--- src/rtl/riscv_pkg.sv ---
// Shared definitions for the riscv32 front end.
// Holds the architectural constants used by the fetch stage, the
// fetch FSM state type and a helper for sequential PC arithmetic.
package riscv_pkg;

  localparam int unsigned XLEN        = 32;
  localparam int unsigned INSTR_BYTES = 4;

  // addi x0,x0,0 - bubble presented to decode while IF/ID is empty
  localparam logic [XLEN-1:0] NOP_INSTR_DEFAULT = 32'h0000_0013;
  // All-zero word is architecturally illegal; fetch stops on it
  localparam logic [XLEN-1:0] ILLEGAL_ZERO      = 32'h0000_0000;
  localparam logic [XLEN-1:0] RESET_PC_DEFAULT  = 32'h0000_0000;

  typedef enum logic [0:0] {
    RUN  = 1'b0,
    HALT = 1'b1
  } fetch_state_t;

  // Next sequential PC; wraps modulo 2^XLEN
  function automatic logic [XLEN-1:0] pc_next(input logic [XLEN-1:0] pc);
    return pc + XLEN'(INSTR_BYTES);
  endfunction

endpackage

--- src/rtl/fetch_pc_reg.sv ---
// Program counter register for the fetch stage.
// Ports:
//   clk, reset      - clock, synchronous active-low reset
//   advance         - step to the next sequential word
//   redirect_valid  - load redirect_pc (wins over advance)
//   redirect_pc     - word-aligned redirect target
//   hold            - freeze the PC regardless of the other controls
//   pc              - current program counter
module fetch_pc_reg
  import riscv_pkg::*;
#(
  parameter logic [XLEN-1:0] RESET_PC = RESET_PC_DEFAULT
) (
  input  logic            clk,
  input  logic            reset,
  input  logic            advance,
  input  logic            redirect_valid,
  input  logic [XLEN-1:0] redirect_pc,
  input  logic            hold,
  output logic [XLEN-1:0] pc
);

  logic [XLEN-1:0] pc_q;
  logic [XLEN-1:0] pc_d;

  // Redirect mux ahead of the sequential +4 path
  always_comb begin
    pc_d = pc_q;
    if (!hold) begin
      if (redirect_valid) begin
        pc_d = redirect_pc;
      end else if (advance) begin
        pc_d = pc_next(pc_q);
      end
    end
  end

  always_ff @(posedge clk) begin
    if (!reset) begin
      pc_q <= RESET_PC;
    end else begin
      pc_q <= pc_d;
    end
  end

  assign pc = pc_q;

endmodule

--- src/rtl/fetch_stage.sv ---
// Instruction-fetch stage of the riscv32 core.
// Drives the PC to a combinational-read instruction memory, captures the
// returned word into the IF/ID register and hands it to decode over a
// valid/ready handshake. Execute redirects override everything; an
// all-zero word is captured and then fetch halts until a redirect.
// Optional build macro: FETCH_MISALIGN_CHK_EN - a redirect to a non
// word-aligned target halts fetch and raises a sticky fetch_exc instead
// of silently dropping the low address bits.
// Ports:
//   clk, reset                  - clock, synchronous active-low reset
//   imem_addr / imem_instr      - instruction memory address / read data
//   redirect_valid, redirect_pc - taken branch/jump from execute
//   id_ready                    - decode accepts this cycle
//   id_valid, id_instr, id_pc,
//   id_pc_plus4                 - IF/ID register towards decode
//   halted                      - fetch FSM is in HALT
//   fetch_exc                   - misaligned-redirect flag
module fetch_stage
  import riscv_pkg::*;
#(
  parameter logic [XLEN-1:0] RESET_PC  = RESET_PC_DEFAULT,
  parameter logic [XLEN-1:0] NOP_INSTR = NOP_INSTR_DEFAULT
) (
  input  logic            clk,
  input  logic            reset,
  output logic [XLEN-1:0] imem_addr,
  input  logic [XLEN-1:0] imem_instr,
  input  logic            redirect_valid,
  input  logic [XLEN-1:0] redirect_pc,
  input  logic            id_ready,
  output logic            id_valid,
  output logic [XLEN-1:0] id_instr,
  output logic [XLEN-1:0] id_pc,
  output logic [XLEN-1:0] id_pc_plus4,
  output logic            halted,
  output logic            fetch_exc
);

  fetch_state_t    state_q;
  fetch_state_t    state_d;

  logic [XLEN-1:0] pc;
  logic [XLEN-1:0] redir_target;
  logic            redir_misaligned;
  logic            cap;
  logic            instr_is_zero;
  logic            advance;

  logic            id_valid_q, id_valid_d;
  logic [XLEN-1:0] id_instr_q, id_instr_d;
  logic [XLEN-1:0] id_pc_q, id_pc_d;
  logic [XLEN-1:0] id_pc_plus4_q, id_pc_plus4_d;

  // Low target bits never reach the PC; sequential fetch stays word-aligned
  assign redir_target = {redirect_pc[XLEN-1:2], 2'b00};

`ifdef FETCH_MISALIGN_CHK_EN
  logic fetch_exc_q, fetch_exc_d;

  assign redir_misaligned = redirect_valid && (redirect_pc[1:0] != 2'b00);

  // Sticky until reset or the next aligned redirect
  always_comb begin
    fetch_exc_d = fetch_exc_q;
    if (redirect_valid) begin
      fetch_exc_d = redir_misaligned;
    end
  end

  always_ff @(posedge clk) begin
    if (!reset) begin
      fetch_exc_q <= 1'b0;
    end else begin
      fetch_exc_q <= fetch_exc_d;
    end
  end

  assign fetch_exc = fetch_exc_q;
`else
  logic unused_redir_lo;

  assign unused_redir_lo  = ^redirect_pc[1:0];
  assign redir_misaligned = 1'b0;
  assign fetch_exc        = 1'b0;
`endif

  // Capture only in RUN, with room in IF/ID, and never in a redirect cycle
  assign cap           = !redirect_valid && (state_q == RUN) && (!id_valid_q || id_ready);
  assign instr_is_zero = (imem_instr == ILLEGAL_ZERO);
  // The illegal word is captured but the PC stays on it
  assign advance       = cap && !instr_is_zero;

  fetch_pc_reg #(
    .RESET_PC (RESET_PC)
  ) u_pc_reg (
    .clk            (clk),
    .reset          (reset),
    .advance        (advance),
    .redirect_valid (redirect_valid),
    .redirect_pc    (redir_target),
    .hold           (redir_misaligned),
    .pc             (pc)
  );

  assign imem_addr = pc;

  // FSM state register
  always_ff @(posedge clk) begin
    if (!reset) begin
      state_q <= RUN;
    end else begin
      state_q <= state_d;
    end
  end

  // FSM next state: redirect outranks the halt-on-zero transition
  always_comb begin
    state_d = state_q;
    if (redirect_valid) begin
      state_d = redir_misaligned ? HALT : RUN;
    end else if (cap && instr_is_zero) begin
      state_d = HALT;
    end
  end

  // FSM outputs
  always_comb begin
    halted = 1'b0;
    if (state_q == HALT) begin
      halted = 1'b1;
    end
  end

  // IF/ID next values: squash > capture > drain > hold
  always_comb begin
    id_valid_d    = id_valid_q;
    id_instr_d    = id_instr_q;
    id_pc_d       = id_pc_q;
    id_pc_plus4_d = id_pc_plus4_q;
    if (redirect_valid) begin
      id_valid_d = 1'b0;
      id_instr_d = NOP_INSTR;
    end else if (cap) begin
      id_valid_d    = 1'b1;
      id_instr_d    = imem_instr;
      id_pc_d       = pc;
      id_pc_plus4_d = pc_next(pc);
    end else if (id_valid_q && id_ready) begin
      id_valid_d = 1'b0;
      id_instr_d = NOP_INSTR;
    end
  end

  always_ff @(posedge clk) begin
    if (!reset) begin
      id_valid_q    <= 1'b0;
      id_instr_q    <= NOP_INSTR;
      id_pc_q       <= '0;
      id_pc_plus4_q <= '0;
    end else begin
      id_valid_q    <= id_valid_d;
      id_instr_q    <= id_instr_d;
      id_pc_q       <= id_pc_d;
      id_pc_plus4_q <= id_pc_plus4_d;
    end
  end

  assign id_valid    = id_valid_q;
  assign id_instr    = id_instr_q;
  assign id_pc       = id_pc_q;
  assign id_pc_plus4 = id_pc_plus4_q;

endmodule
--- config.mk ---
export PLATFORM = asap7
export DESIGN_NAME = fetch_stage
export DESIGN_NICKNAME = d
export VERILOG_FILES = /design/src/rtl/riscv_pkg.sv /design/src/rtl/fetch_pc_reg.sv /design/src/rtl/fetch_stage.sv
export SDC_FILE = /design/constraint.sdc
export NUM_CORES = 1
export LEC_CHECK = 0
export ABC_AREA = 1
export BUFFER_PORTS_ARGS = -buffer_cell BUFx3_ASAP7_75t_R
export CAP_MARGIN = 25
export CORE_MARGIN = 1
export CORE_UTILIZATION = 50
export CORNER = WC
export CTS_BUF_LIST = BUFx4_ASAP7_75t_R BUFx8_ASAP7_75t_R
export DETAILED_ROUTE_END_ITERATION = 16
export GPL_ROUTABILITY_DRIVEN = 0
export PLACE_DENSITY = 0.77
export SYNTH_ARGS = -nofsm -noshare
export SYNTH_HDL_FRONTEND = slang
export SYNTH_SLANG_ARGS = --single-unit
--- constraint.sdc ---
# times in ps, capacitances in fF
create_clock -name clk -period 370 [get_ports clk]
set_clock_uncertainty 10 [all_clocks]
set_input_delay 74 -clock clk [delete_from_list [all_inputs] [get_ports clk]]
set_output_delay 74 -clock clk [all_outputs]
set_load 1 [all_outputs]
==> metrics.md, run 1 <==
| Metric | Value |
|---|---|
| N_diodes | 0 |
| DR iter-0 viols | 75 |
| Ys flop type | DFFHQNx1 |
| Detail Route Antenna Nets | 0 |
| Final setup margin | -29.1 ps |
| Top-area cell type share of the netlist area | 37.3% |
| Largest net degree at the start of global routing | 56 |
| Critical Path Sink Type | flop |
| Hold_sp | redirect_pc[12] |
| Netlist cell types | 29 |
| CP Launch Type | flop |
| Syn Area/Cell | 0.121 um^2 |
| Die width | 15.9 um |
| Reg clk slew, reported paths | 24 ps |
| Drt total wl | 2300 um |
| Pins Over Slew Limit | 0 |
| Max incr delay on CP | 82 ps |
| Origin of the critical flop-to-flop path | u_pc_reg.pc[3] |
| Synth Instances | 800 |
| Reg2reg end | u_pc_reg.pc[26] |
| Root Buffer Master | BUFx4 |
| Post-synth top area cell | DFFHQNx1 |
| Worst Tran Pin Value | 131 ps |
| Ys Warns | 1 |
| # IOs | 199 |
| GRT Total Usage | 10.9% |
| Top cells by area, synth | DFFHQNx1 (37%), OA21x2 (11%), AOI21x1 (7.5%) |
| Final period utilization | 108% |
| Htree depth | 4 |
| Min-Delay Path Class | input port to flop |
| Final Power | 803 uW |
| CTS tree | built |
| Maxcap violations | 0 |
| DRC viols | 0 |
| Final setup vio count | 47 |
| Initial core utilization | 50.7% |
| Final hold vios | 0 |
| Static Leak | 1910 nW |
| Worst rel slew slack | 59.0% |
| Max rail drop VDD | 2730 uV |
| Most frequent cells in the layout | BUFx3 (208), BUFx2 (126), DFFHQNx1 (124) |
| Worst Reg2Reg Path Length in Cells | 10 |
| Max clock buf depth | 2 |
| Required @ worst endpoint | 445 ps |
| Die H | 15.9 um |
| Most common cell after layout, fill and taps aside | BUFx3 |
| Core area | 191 um^2 |
| CP Data Arrival Time | 474 ps |
| Seq/Total Area, Yosys | 37.3% |
| CTS buffer count | 17 |
| Reg2reg setup slack | -29 ps |
| Cells on Worst Hold Path | 4 |
| Dpl hpwl | 1600 um |
| Power Density | 5970 nW/um^2 |
| Clk sinks | 124 |
| Final nets | 1,211 |
| Netlist Area Pre-Place | 96.8 um^2 |
| Setup_tns | -632 ps |
| Fraction of layout cells with a size suffix above 1 | 55.8% |
| First-pass GRT wire length | 3510 um |
| Worst-path fanout max | 5 |
| Vias post-DR | 7,860 |
| Vias per cell | 6.26 |
| PortBufs | 189 |
| Smallest hold slack | 6.56 ps |
| CP max stage cell | DFFHQNx1 |
| Total grt overflow | 0 |
| Vias in the first global route | 7,304 |
| Worst-Skew Late Latency | 115 ps |
| Row count | 51 |
| Layout area overhead | 38.9% |
| Async SR Flop Fraction | 0% |
| Critical-path cell list | BUFx3, NOR2x2, NAND2x2, NOR2x2, NAND2x2, BUFx3, OAI21x1, AND2x2, AOI21x1, AOI21x1 |
| Avg WL per Cell | 1.83 um |
| Die ar. | 253 um^2 |
| Hold Crit Endpoint | u_pc_reg.pc[12] |
| Drt pass-1 iters | 4 |
| Fmax | 2510 MHz |
| RSZ-0062 raised after global routing | yes |
| Flops & latches, synth | 124 |
| Run status | finished with violations |
| Fin crit period | 399 ps |
| Failing checks | setup timing |
| Crit path kind | flop to flop |
[registers in the layout (all words and copies together), names as in the netlist]
name	flops
id_valid	1
u_pc_reg.pc	30
id_pc	30
state_q	1
id_pc_plus4	30
id_instr	32
[where the power goes]
part | internal [mW] | switching [mW] | leakage [nW] | total (mW)
Combinational | 0.103 | 0.0847 | 1490 | 0.189
Sequential | 0.335 | 0.00835 | 340 | 0.344
Clock | 0.152 | 0.118 | 74.7 | 0.270
[worst max-delay path: cells and delay by family (launching register included)]
family	cells	cell delay, ps
compound gates	3	52
buf+inv	2	70
simple gates	5	153
flops	1	82
[timing repair]
item,4_1_cts,5_1_grt
setup buffers,42,43
pin swaps,17,29
setup endpoints to repair,61,75
resized for setup,69,44
hold buffers,9,22
endpoints found under the hold margin,9,22
[layer usage]
layer / wire, um / up-vias / global-route usage (%)
M5: 128 / 2 / 3.88
M7: 0 / - / 0
M6: 0 / 0 / 0
M2: 825 / 4132 / 23.3
M3: 1120 / 420 / 21.9
M4: 224 / 130 / 4.42
M1: - / 3176 / -
[layout make-up]
cell class | instances | area [um^2]
tie cells | 7 | 0.306
multi-input cells | 482 | 51.2
inverters | 141 | 6.98
clock inverters | 8 | 0.525
clock buffers | 21 | 3.60
fillers | 932 | 56.6
repair buffers | 370 | 32.7
flip-flops and latches | 124 | 36.2
well taps | 102 | 2.97
[cells by family after synthesis]
kind of cell | after synthesis | synth area share, %
xor+xnor | 16 | 2.65
simple gates | 237 | 22.7
flops | 124 | 37.3
other cells | 1 | 0.0452
buf+inv | 193 | 10.8
compound gates | 229 | 26.5
[cells in the mapped netlist, types with 2 or more instances]
| cell type | instances |
|---|---|
| OAI21x1 | 8 |
| INVx2 | 2 |
| INVx1 | 138 |
| AO21x1 | 10 |
| BUFx3 | 9 |
| AOI21x1 | 62 |
| NOR3x1 | 5 |
| BUFx4f | 2 |
| OA21x2 | 107 |
| AOI22x1 | 8 |
| NAND2x2 | 5 |
| NAND3x1 | 4 |
| AND3x1 | 2 |
| NOR2x1 | 76 |
| AO22x1 | 32 |
| NAND2x1 | 75 |
| AND2x2 | 62 |
| BUFx2 | 38 |
| BUFx6f | 3 |
| DFFHQNx1 | 124 |
| NOR2x2 | 5 |
| XOR2x2 | 16 |
[stage by stage]
step	area [um^2]	util, %	instances	worst slack [ps]
after detailed placement	118	62.0	1112	-17.5
after floorplan	97.3	-	806	-9.97
after global placement	118	62.0	1112	-12.4
final	134	70.4	1255	-29.1
after global routing	134	70.4	1255	-39.4
after CTS	128	67.0	1191	-23.9
[worst max path at each step]
stage / from / end / slack (ps)
final: u_pc_reg.pc[3] / u_pc_reg.pc[26] / -29
after CTS: u_pc_reg.pc[3] / u_pc_reg.pc[25] / -24
after floorplan: u_pc_reg.pc[5] / u_pc_reg.pc[28] / -10
after detailed placement: u_pc_reg.pc[10] / u_pc_reg.pc[25] / -17
after global placement: u_pc_reg.pc[10] / u_pc_reg.pc[25] / -12
after global routing: u_pc_reg.pc[3] / u_pc_reg.pc[26] / -39
Power figures use the tool's default switching activity.
==> run 2, diff against run 1 <==
- SETUP_SLACK_MARGIN: unset -> 2.0
==> metrics.md, run 2 (synthesized netlist as in run 1, its figures left out) <==
| Metric | Value |
|---|---|
| Row count | 51 (unchanged) |
| Max incr delay on CP | 83 ps (was 82 ps) |
| Critical Path Sink Type | flop (unchanged) |
| Most common cell after layout, fill and taps aside | BUFx3 (unchanged) |
| Drt pass-1 iters | 4 (unchanged) |
| M3 wire len | 1140 um (was 1120 um) |
| Final setup vio count | 45 (was 47) |
| Worst rel slew slack | 51.4% (was 59.0%) |
| Failing checks | setup timing (unchanged) |
| Core Util, Final | 70.8% (was 70.4%) |
| Largest register FFs | 32 (unchanged) |
| M4 wire len | 213 um (was 224 um) |
| # IOs | 199 (unchanged) |
| Final nets | 1,210 (was 1,211) |
| Fin crit period | 395 ps (was 399 ps) |
| Htree depth | 4 (unchanged) |
| Maxcap violations | 0 (unchanged) |
| Die ar. | 253 um^2 (unchanged) |
| First-pass GRT wire length | 3490 um (was 3510 um) |
| WL M2 | 840 um (was 825 um) |
| DR iter-0 viols | 101 (was 75) |
| Setup slack at placement | -15.3 ps (was -17.5 ps) |
| PortBufs | 189 (unchanged) |
| Vias in the first global route | 7,395 (was 7,304) |
| Max clock buf depth | 2 (unchanged) |
| Area of the multi-input gates | 51.7 um^2 (was 51.2 um^2) |
| Fmax | 2530 MHz (was 2510 MHz) |
| Detail Route Antenna Nets | 0 (unchanged) |
| Static Leak | 1920 nW (was 1910 nW) |
| Core area | 191 um^2 (unchanged) |
| CP max stage cell | DFFHQNx1 (unchanged) |
| Largest net degree at the start of global routing | 35 (was 56) |
| Final period utilization | 107% (was 108%) |
| CP Launch Type | flop (unchanged) |
| Final Power | 802 uW (was 803 uW) |
| Fraction of layout cells with a size suffix above 1 | 56.3% (was 55.8%) |
| Most frequent cells in the layout | BUFx3 (219), DFFHQNx1 (124), BUFx2 (112) (was BUFx3 (208), BUFx2 (126), DFFHQNx1 (124)) |
| Crit path kind | flop to flop (unchanged) |
| Power Density | 5930 nW/um^2 (was 5970 nW/um^2) |
| Clk sinks | 124 (unchanged) |
| Die H | 15.9 um (unchanged) |
| Fill cells | 901 (was 932) |
| Layout area overhead | 39.8% (was 38.9%) |
| Worst Tran Pin Value | 155 ps (was 131 ps) |
| Pins Over Slew Limit | 0 (unchanged) |
| Die width | 15.9 um (unchanged) |
| Register area | 36.2 um^2 (unchanged) |
| Run status | finished with violations (unchanged) |
| CTS tree | built (unchanged) |
| Final hold vios | 0 (unchanged) |
| Initial core utilization | 50.7% (unchanged) |
| CTS buffer count | 17 (unchanged) |
| Root Buffer Master | BUFx4 (unchanged) |
| Smallest hold slack | 6.06 ps (was 6.56 ps) |
| Final setup margin | -24.6 ps (was -29.1 ps) |
| Buffer and inverter count on the worst path | 2 (unchanged) |
| CP Data Arrival Time | 472 ps (was 474 ps) |
| RSZ-0062 raised after global routing | yes (unchanged) |
| Critical-path cell list | BUFx3, NOR2x2, NAND2x2, NOR2x2, NAND2x2, INVx2, NAND2x1, AND2x2, AOI21x1, AOI21x1 (was BUFx3, NOR2x2, NAND2x2, NOR2x2, NAND2x2, BUFx3, OAI21x1, AND2x2, AOI21x1, AOI21x1) |
| N_diodes | 0 (unchanged) |
| Worst-Skew Late Latency | 114 ps (was 115 ps) |
| Min-Delay Path Class | input port to flop (unchanged) |
| Reg clk slew, reported paths | 25 ps (was 24 ps) |
| Setup_tns | -485 ps (was -632 ps) |
| Dpl hpwl | 1650 um (was 1600 um) |
| Total grt overflow | 0 (unchanged) |
| Drt total wl | 2320 um (was 2300 um) |
| Vias per cell | 6.27 (was 6.26) |
| Largest delay share family, worst path | simple AND/OR/NAND/NOR gates (unchanged) |
| Worst-path fanout max | 4 (was 5) |
| GRT Total Usage | 10.9% (about the same) |
| Vias post-DR | 7,877 (was 7,860) |
| Avg WL per Cell | 1.85 um (was 1.83 um) |
| Required @ worst endpoint | 447 ps (was 445 ps) |
| DRC viols | 0 (unchanged) |
| Max rail drop VDD | 2850 uV (was 2730 uV) |
[run 2: cell count changes in the layout (fill, tap and decap cells not counted), sizes merged]
cell  delta
BUF      -5
INV      +7
[run 2: final timing paths]
| check | start | end | slack, ps | cells after the start |
|---|---|---|---|---|
| setup / recovery | u_pc_reg.pc[9] | u_pc_reg.pc[25] | -25 | 10 |
| hold / removal | redirect_pc[5] | u_pc_reg.pc[5] | 6 | 4 |
| setup reg to reg | u_pc_reg.pc[9] | u_pc_reg.pc[25] | -25 | 10 |
| hold reg to reg | id_pc_plus4[7] | id_pc_plus4[7] | 79 | 1 |
[run 2: final cells by class]
class,instances,share of cell area (%)
Inverter,141,5.14
Timing Repair Buffer,369,24.5
Tie cell,7,0.226
Sequential cell,124,26.7
Clock inverter,15,0.894
Clock buffer,17,2.14
Tap cell,102,2.20
Multi-Input combinational cell,482,38.2
[run 2: per-layer routing]
layer,vias to the layer above,part of all wire [%],track usage (%)
M3,413,49,22.1
M4,134,9.2,3.91
M2,4151,36,23.0
M6,0,0,0
M5,0,5.8,4.08
M1,3179,-,-
M7,-,0,0
[run 2: power breakdown]
part	internal, mW	total, mW	switching (mW)
sequential	0.335	0.343	0.00775
clock	0.133	0.266	0.133
combinational	0.105	0.193	0.0868
[run 2: stage by stage]
step           area (um^2)  cells
3_5_place_dp           119   1122
2_1_floorplan         97.4    806
6_report               135   1257
5_1_grt                135   1257
4_1_cts                129   1205
3_3_place_gp           119   1122
[run 2: repair_timing]
action / CTS / global route
hold buffers: 9 / 18
setup buffers: 43 / 37
endpoints found under the hold margin: 9 / 18
endpoints found under the setup margin: 93 / 106
pin swaps: 18 / 40
resized for setup: 72 / 49
[run 2: worst reg2reg max path: cells and delay by family, from the launching register on]
kind / cells / stage delay, ps
flops: 1 / 83
compound gates: 2 / 36
buf+inv: 2 / 58
simple gates: 6 / 182
==> run 3, diff against run 2 <==
- BUFFER_PORTS_ARGS: -buffer_cell BUFx3_ASAP7_75t_R -> unset
- CORE_UTILIZATION: 50 -> 59
- DONT_BUFFER_PORTS: unset -> 1
==> metrics.md, run 3 (synthesized netlist as in run 1, its figures left out) <==
| Metric | Value |
|---|---|
| Run status | finished with violations (unchanged) |
| Failing checks | setup timing (unchanged) |
| Drt total wl | 2150 um (was 2320 um) |
| CP Launch Type | flop (unchanged) |
| Max rail drop VDD | 2150 uV (was 2850 uV) |
| Avg WL per Cell | 2.03 um (was 1.85 um) |
| Layout area overhead | 20.0% (was 39.8%) |
| CTS buffer count | 17 (unchanged) |
| Worst rel slew slack | 53.7% (was 51.4%) |
| Worst-path fanout max | 5 (was 4) |
| First-pass GRT wire length | 3290 um (was 3490 um) |
| # IOs | 199 (unchanged) |
| Pint | 547 uW (was 572 uW) |
| Final Non-Filler Cells | 1,061 (was 1,257) |
| PortBufs | 0 (was 189) |
| Fmax | 2490 MHz (was 2530 MHz) |
| Final period utilization | 109% (was 107%) |
| Most frequent cells in the layout | BUFx2 (129), DFFHQNx1 (124), INVx1 (115) (was BUFx3 (219), DFFHQNx1 (124), BUFx2 (112)) |
| Origin of the critical flop-to-flop path | u_pc_reg.pc[5] (was u_pc_reg.pc[9]) |
| Worst Reg2Reg Path Length in Cells | 9 (was 10) |
| Initial core utilization | 59.9% (was 50.7%) |
| Root Buffer Master | BUFx4 (unchanged) |
| Switching part of the total | 27.2% (was 28.4%) |
| Cells on Worst Hold Path | 4 (unchanged) |
| Top sig layer | M5 (unchanged) |
| Sequential Power Share | 45.8% (was 42.8%) |
| Static Leak | 1410 nW (was 1920 nW) |
| DR iter-0 viols | 84 (was 101) |
| Final setup margin | -31.5 ps (was -24.6 ps) |
| Detail Route Antenna Nets | 0 (unchanged) |
| Pins Over Slew Limit | 0 (unchanged) |
| Final hold vios | 0 (unchanged) |
| Final setup vio count | 44 (was 45) |
| Die H | 14.8 um (was 15.9 um) |
| DRC viols | 0 (unchanged) |
| Switching Power | 205 uW (was 228 uW) |
| Hold_sp | redirect_pc[16] (was redirect_pc[5]) |
| WL M2 | 735 um (was 840 um) |
| Row count | 47 (was 51) |
| Drt pass-1 iters | 4 (unchanged) |
| Required @ worst endpoint | 449 ps (was 447 ps) |
| Vias per cell | 6.86 (was 6.27) |
| Clk sinks | 124 (unchanged) |
| Dpl hpwl | 1520 um (was 1650 um) |
| Die ar. | 219 um^2 (was 253 um^2) |
| Min-Delay Path Class | input port to flop (unchanged) |
| Critical Path Sink Type | flop (unchanged) |
| Crit path kind | flop to flop (unchanged) |
| Reg2reg setup slack | -31 ps (was -25 ps) |
| Clock group share of total power | 35.2% (was 33.1%) |
| Logic gate share of total power | 19.0% (was 24.1%) |
| CP Data Arrival Time | 480 ps (was 472 ps) |
| Final nets | 1,022 (was 1,210) |
| Total grt overflow | 0 (unchanged) |
| Vias in the first global route | 7,035 (was 7,395) |
| Reg2reg end | u_pc_reg.pc[25] (unchanged) |
| Fin crit period | 401 ps (was 395 ps) |
| Hold Crit Endpoint | u_pc_reg.pc[16] (was u_pc_reg.pc[5]) |
| Smallest hold slack | 5.91 ps (was 6.06 ps) |
| M4 wire len | 259 um (was 213 um) |
| Maxcap violations | 0 (unchanged) |
| CTS tree | built (unchanged) |
| Power Density | 6480 nW/um^2 (was 5930 nW/um^2) |
| Most common cell after layout, fill and taps aside | BUFx2 (was BUFx3) |
| Worst-Skew Late Latency | 117 ps (was 114 ps) |
| Core area | 162 um^2 (was 191 um^2) |
| Worst Tran Pin Value | 148 ps (was 155 ps) |
| Htree depth | 4 (unchanged) |
| GRT Total Usage | 11.8% (was 10.9%) |
| Reg clk slew, reported paths | 24 ps (was 25 ps) |
| N_diodes | 0 (unchanged) |
| Die width | 14.8 um (was 15.9 um) |
| RSZ-0062 raised after global routing | yes (unchanged) |
| Largest register FFs | 32 (unchanged) |
| Vias post-DR | 7,278 (was 7,877) |
| Largest net degree at the start of global routing | 57 (was 35) |
| Max clock buf depth | 2 (unchanged) |
| Dpl cells | 912 (was 1,122) |
| M3 wire len | 1020 um (was 1140 um) |
| Fraction of layout cells with a size suffix above 1 | 46.2% (was 56.3%) |
[run 3: cell type report]
cell class                 instances  area (um^2)
multi-input combinational        482         51.1
fill                             800         45.5
sequential                       124         36.2
timing repair buffer             181         14.9
inverter                         141         6.82
clock buffer                      20         3.28
tap                               94         2.74
clock inverter                    12        0.875
tie                                7        0.306
[run 3: metal layers]
metal	track usage, %	vias to the layer above
M7	0	-
M6	0	0
M5	3.86	0
M4	5.03	132
M3	24.3	540
M2	24.5	3805
M1	-	2801
[run 3: worst max path at each step]
stage	startpoint	slack, ps	cells past startpoint	endpoint
2_1_floorplan	u_pc_reg.pc[5]	-10	8	u_pc_reg.pc[28]
3_3_place_gp	u_pc_reg.pc[9]	-15	8	u_pc_reg.pc[24]
3_5_place_dp	u_pc_reg.pc[9]	-22	8	u_pc_reg.pc[24]
4_1_cts	u_pc_reg.pc[2]	-26	9	u_pc_reg.pc[27]
5_1_grt	u_pc_reg.pc[2]	-44	9	u_pc_reg.pc[27]
6_report	u_pc_reg.pc[5]	-31	9	u_pc_reg.pc[25]
[run 3: worst max-delay path, stage by stage (launching register included)]
cell and delay, ps:
DFFHQNx1 108, NOR2x1 42, NAND2x2 46, NOR2x2 36, NAND2x2 32, INVx2 15, NAND2x1 14, AND2x2 34
AOI21x1 17, AOI21x1 19
[run 3: what timing repair did]
item | 4_1_cts | 5_1_grt
pin swaps | 17 | 32
hold buffers | 81 | 15
setup buffers | 10 | 17
setup endpoints to repair | 69 | 98
hold endpoints to repair | 116 | 14
[run 3: power groups by stage]
stage	registers [mW]	clock network, mW	logic (mW)
after global routing	0.345	0.277	0.150
after floorplan	0.354	0	0.104
final	0.345	0.265	0.143
after CTS	0.345	0.267	0.136
after detailed placement	0.355	0	0.114
after global placement	0.354	0	0.113
[run 3: stage by stage]
stage	TNS (ps)	setup WS [ps]	total power [mW]	instance area, um^2	util (%)
final	-727	-31.5	0.753	116	71.8
after global routing	-1264	-43.8	0.773	116	71.8
after CTS	-553	-25.5	0.747	113	69.9
after detailed placement	-259	-21.8	0.469	101	62.6
after global placement	-127	-14.8	0.467	101	62.6
after floorplan	-45.6	-9.97	0.458	97.4	-
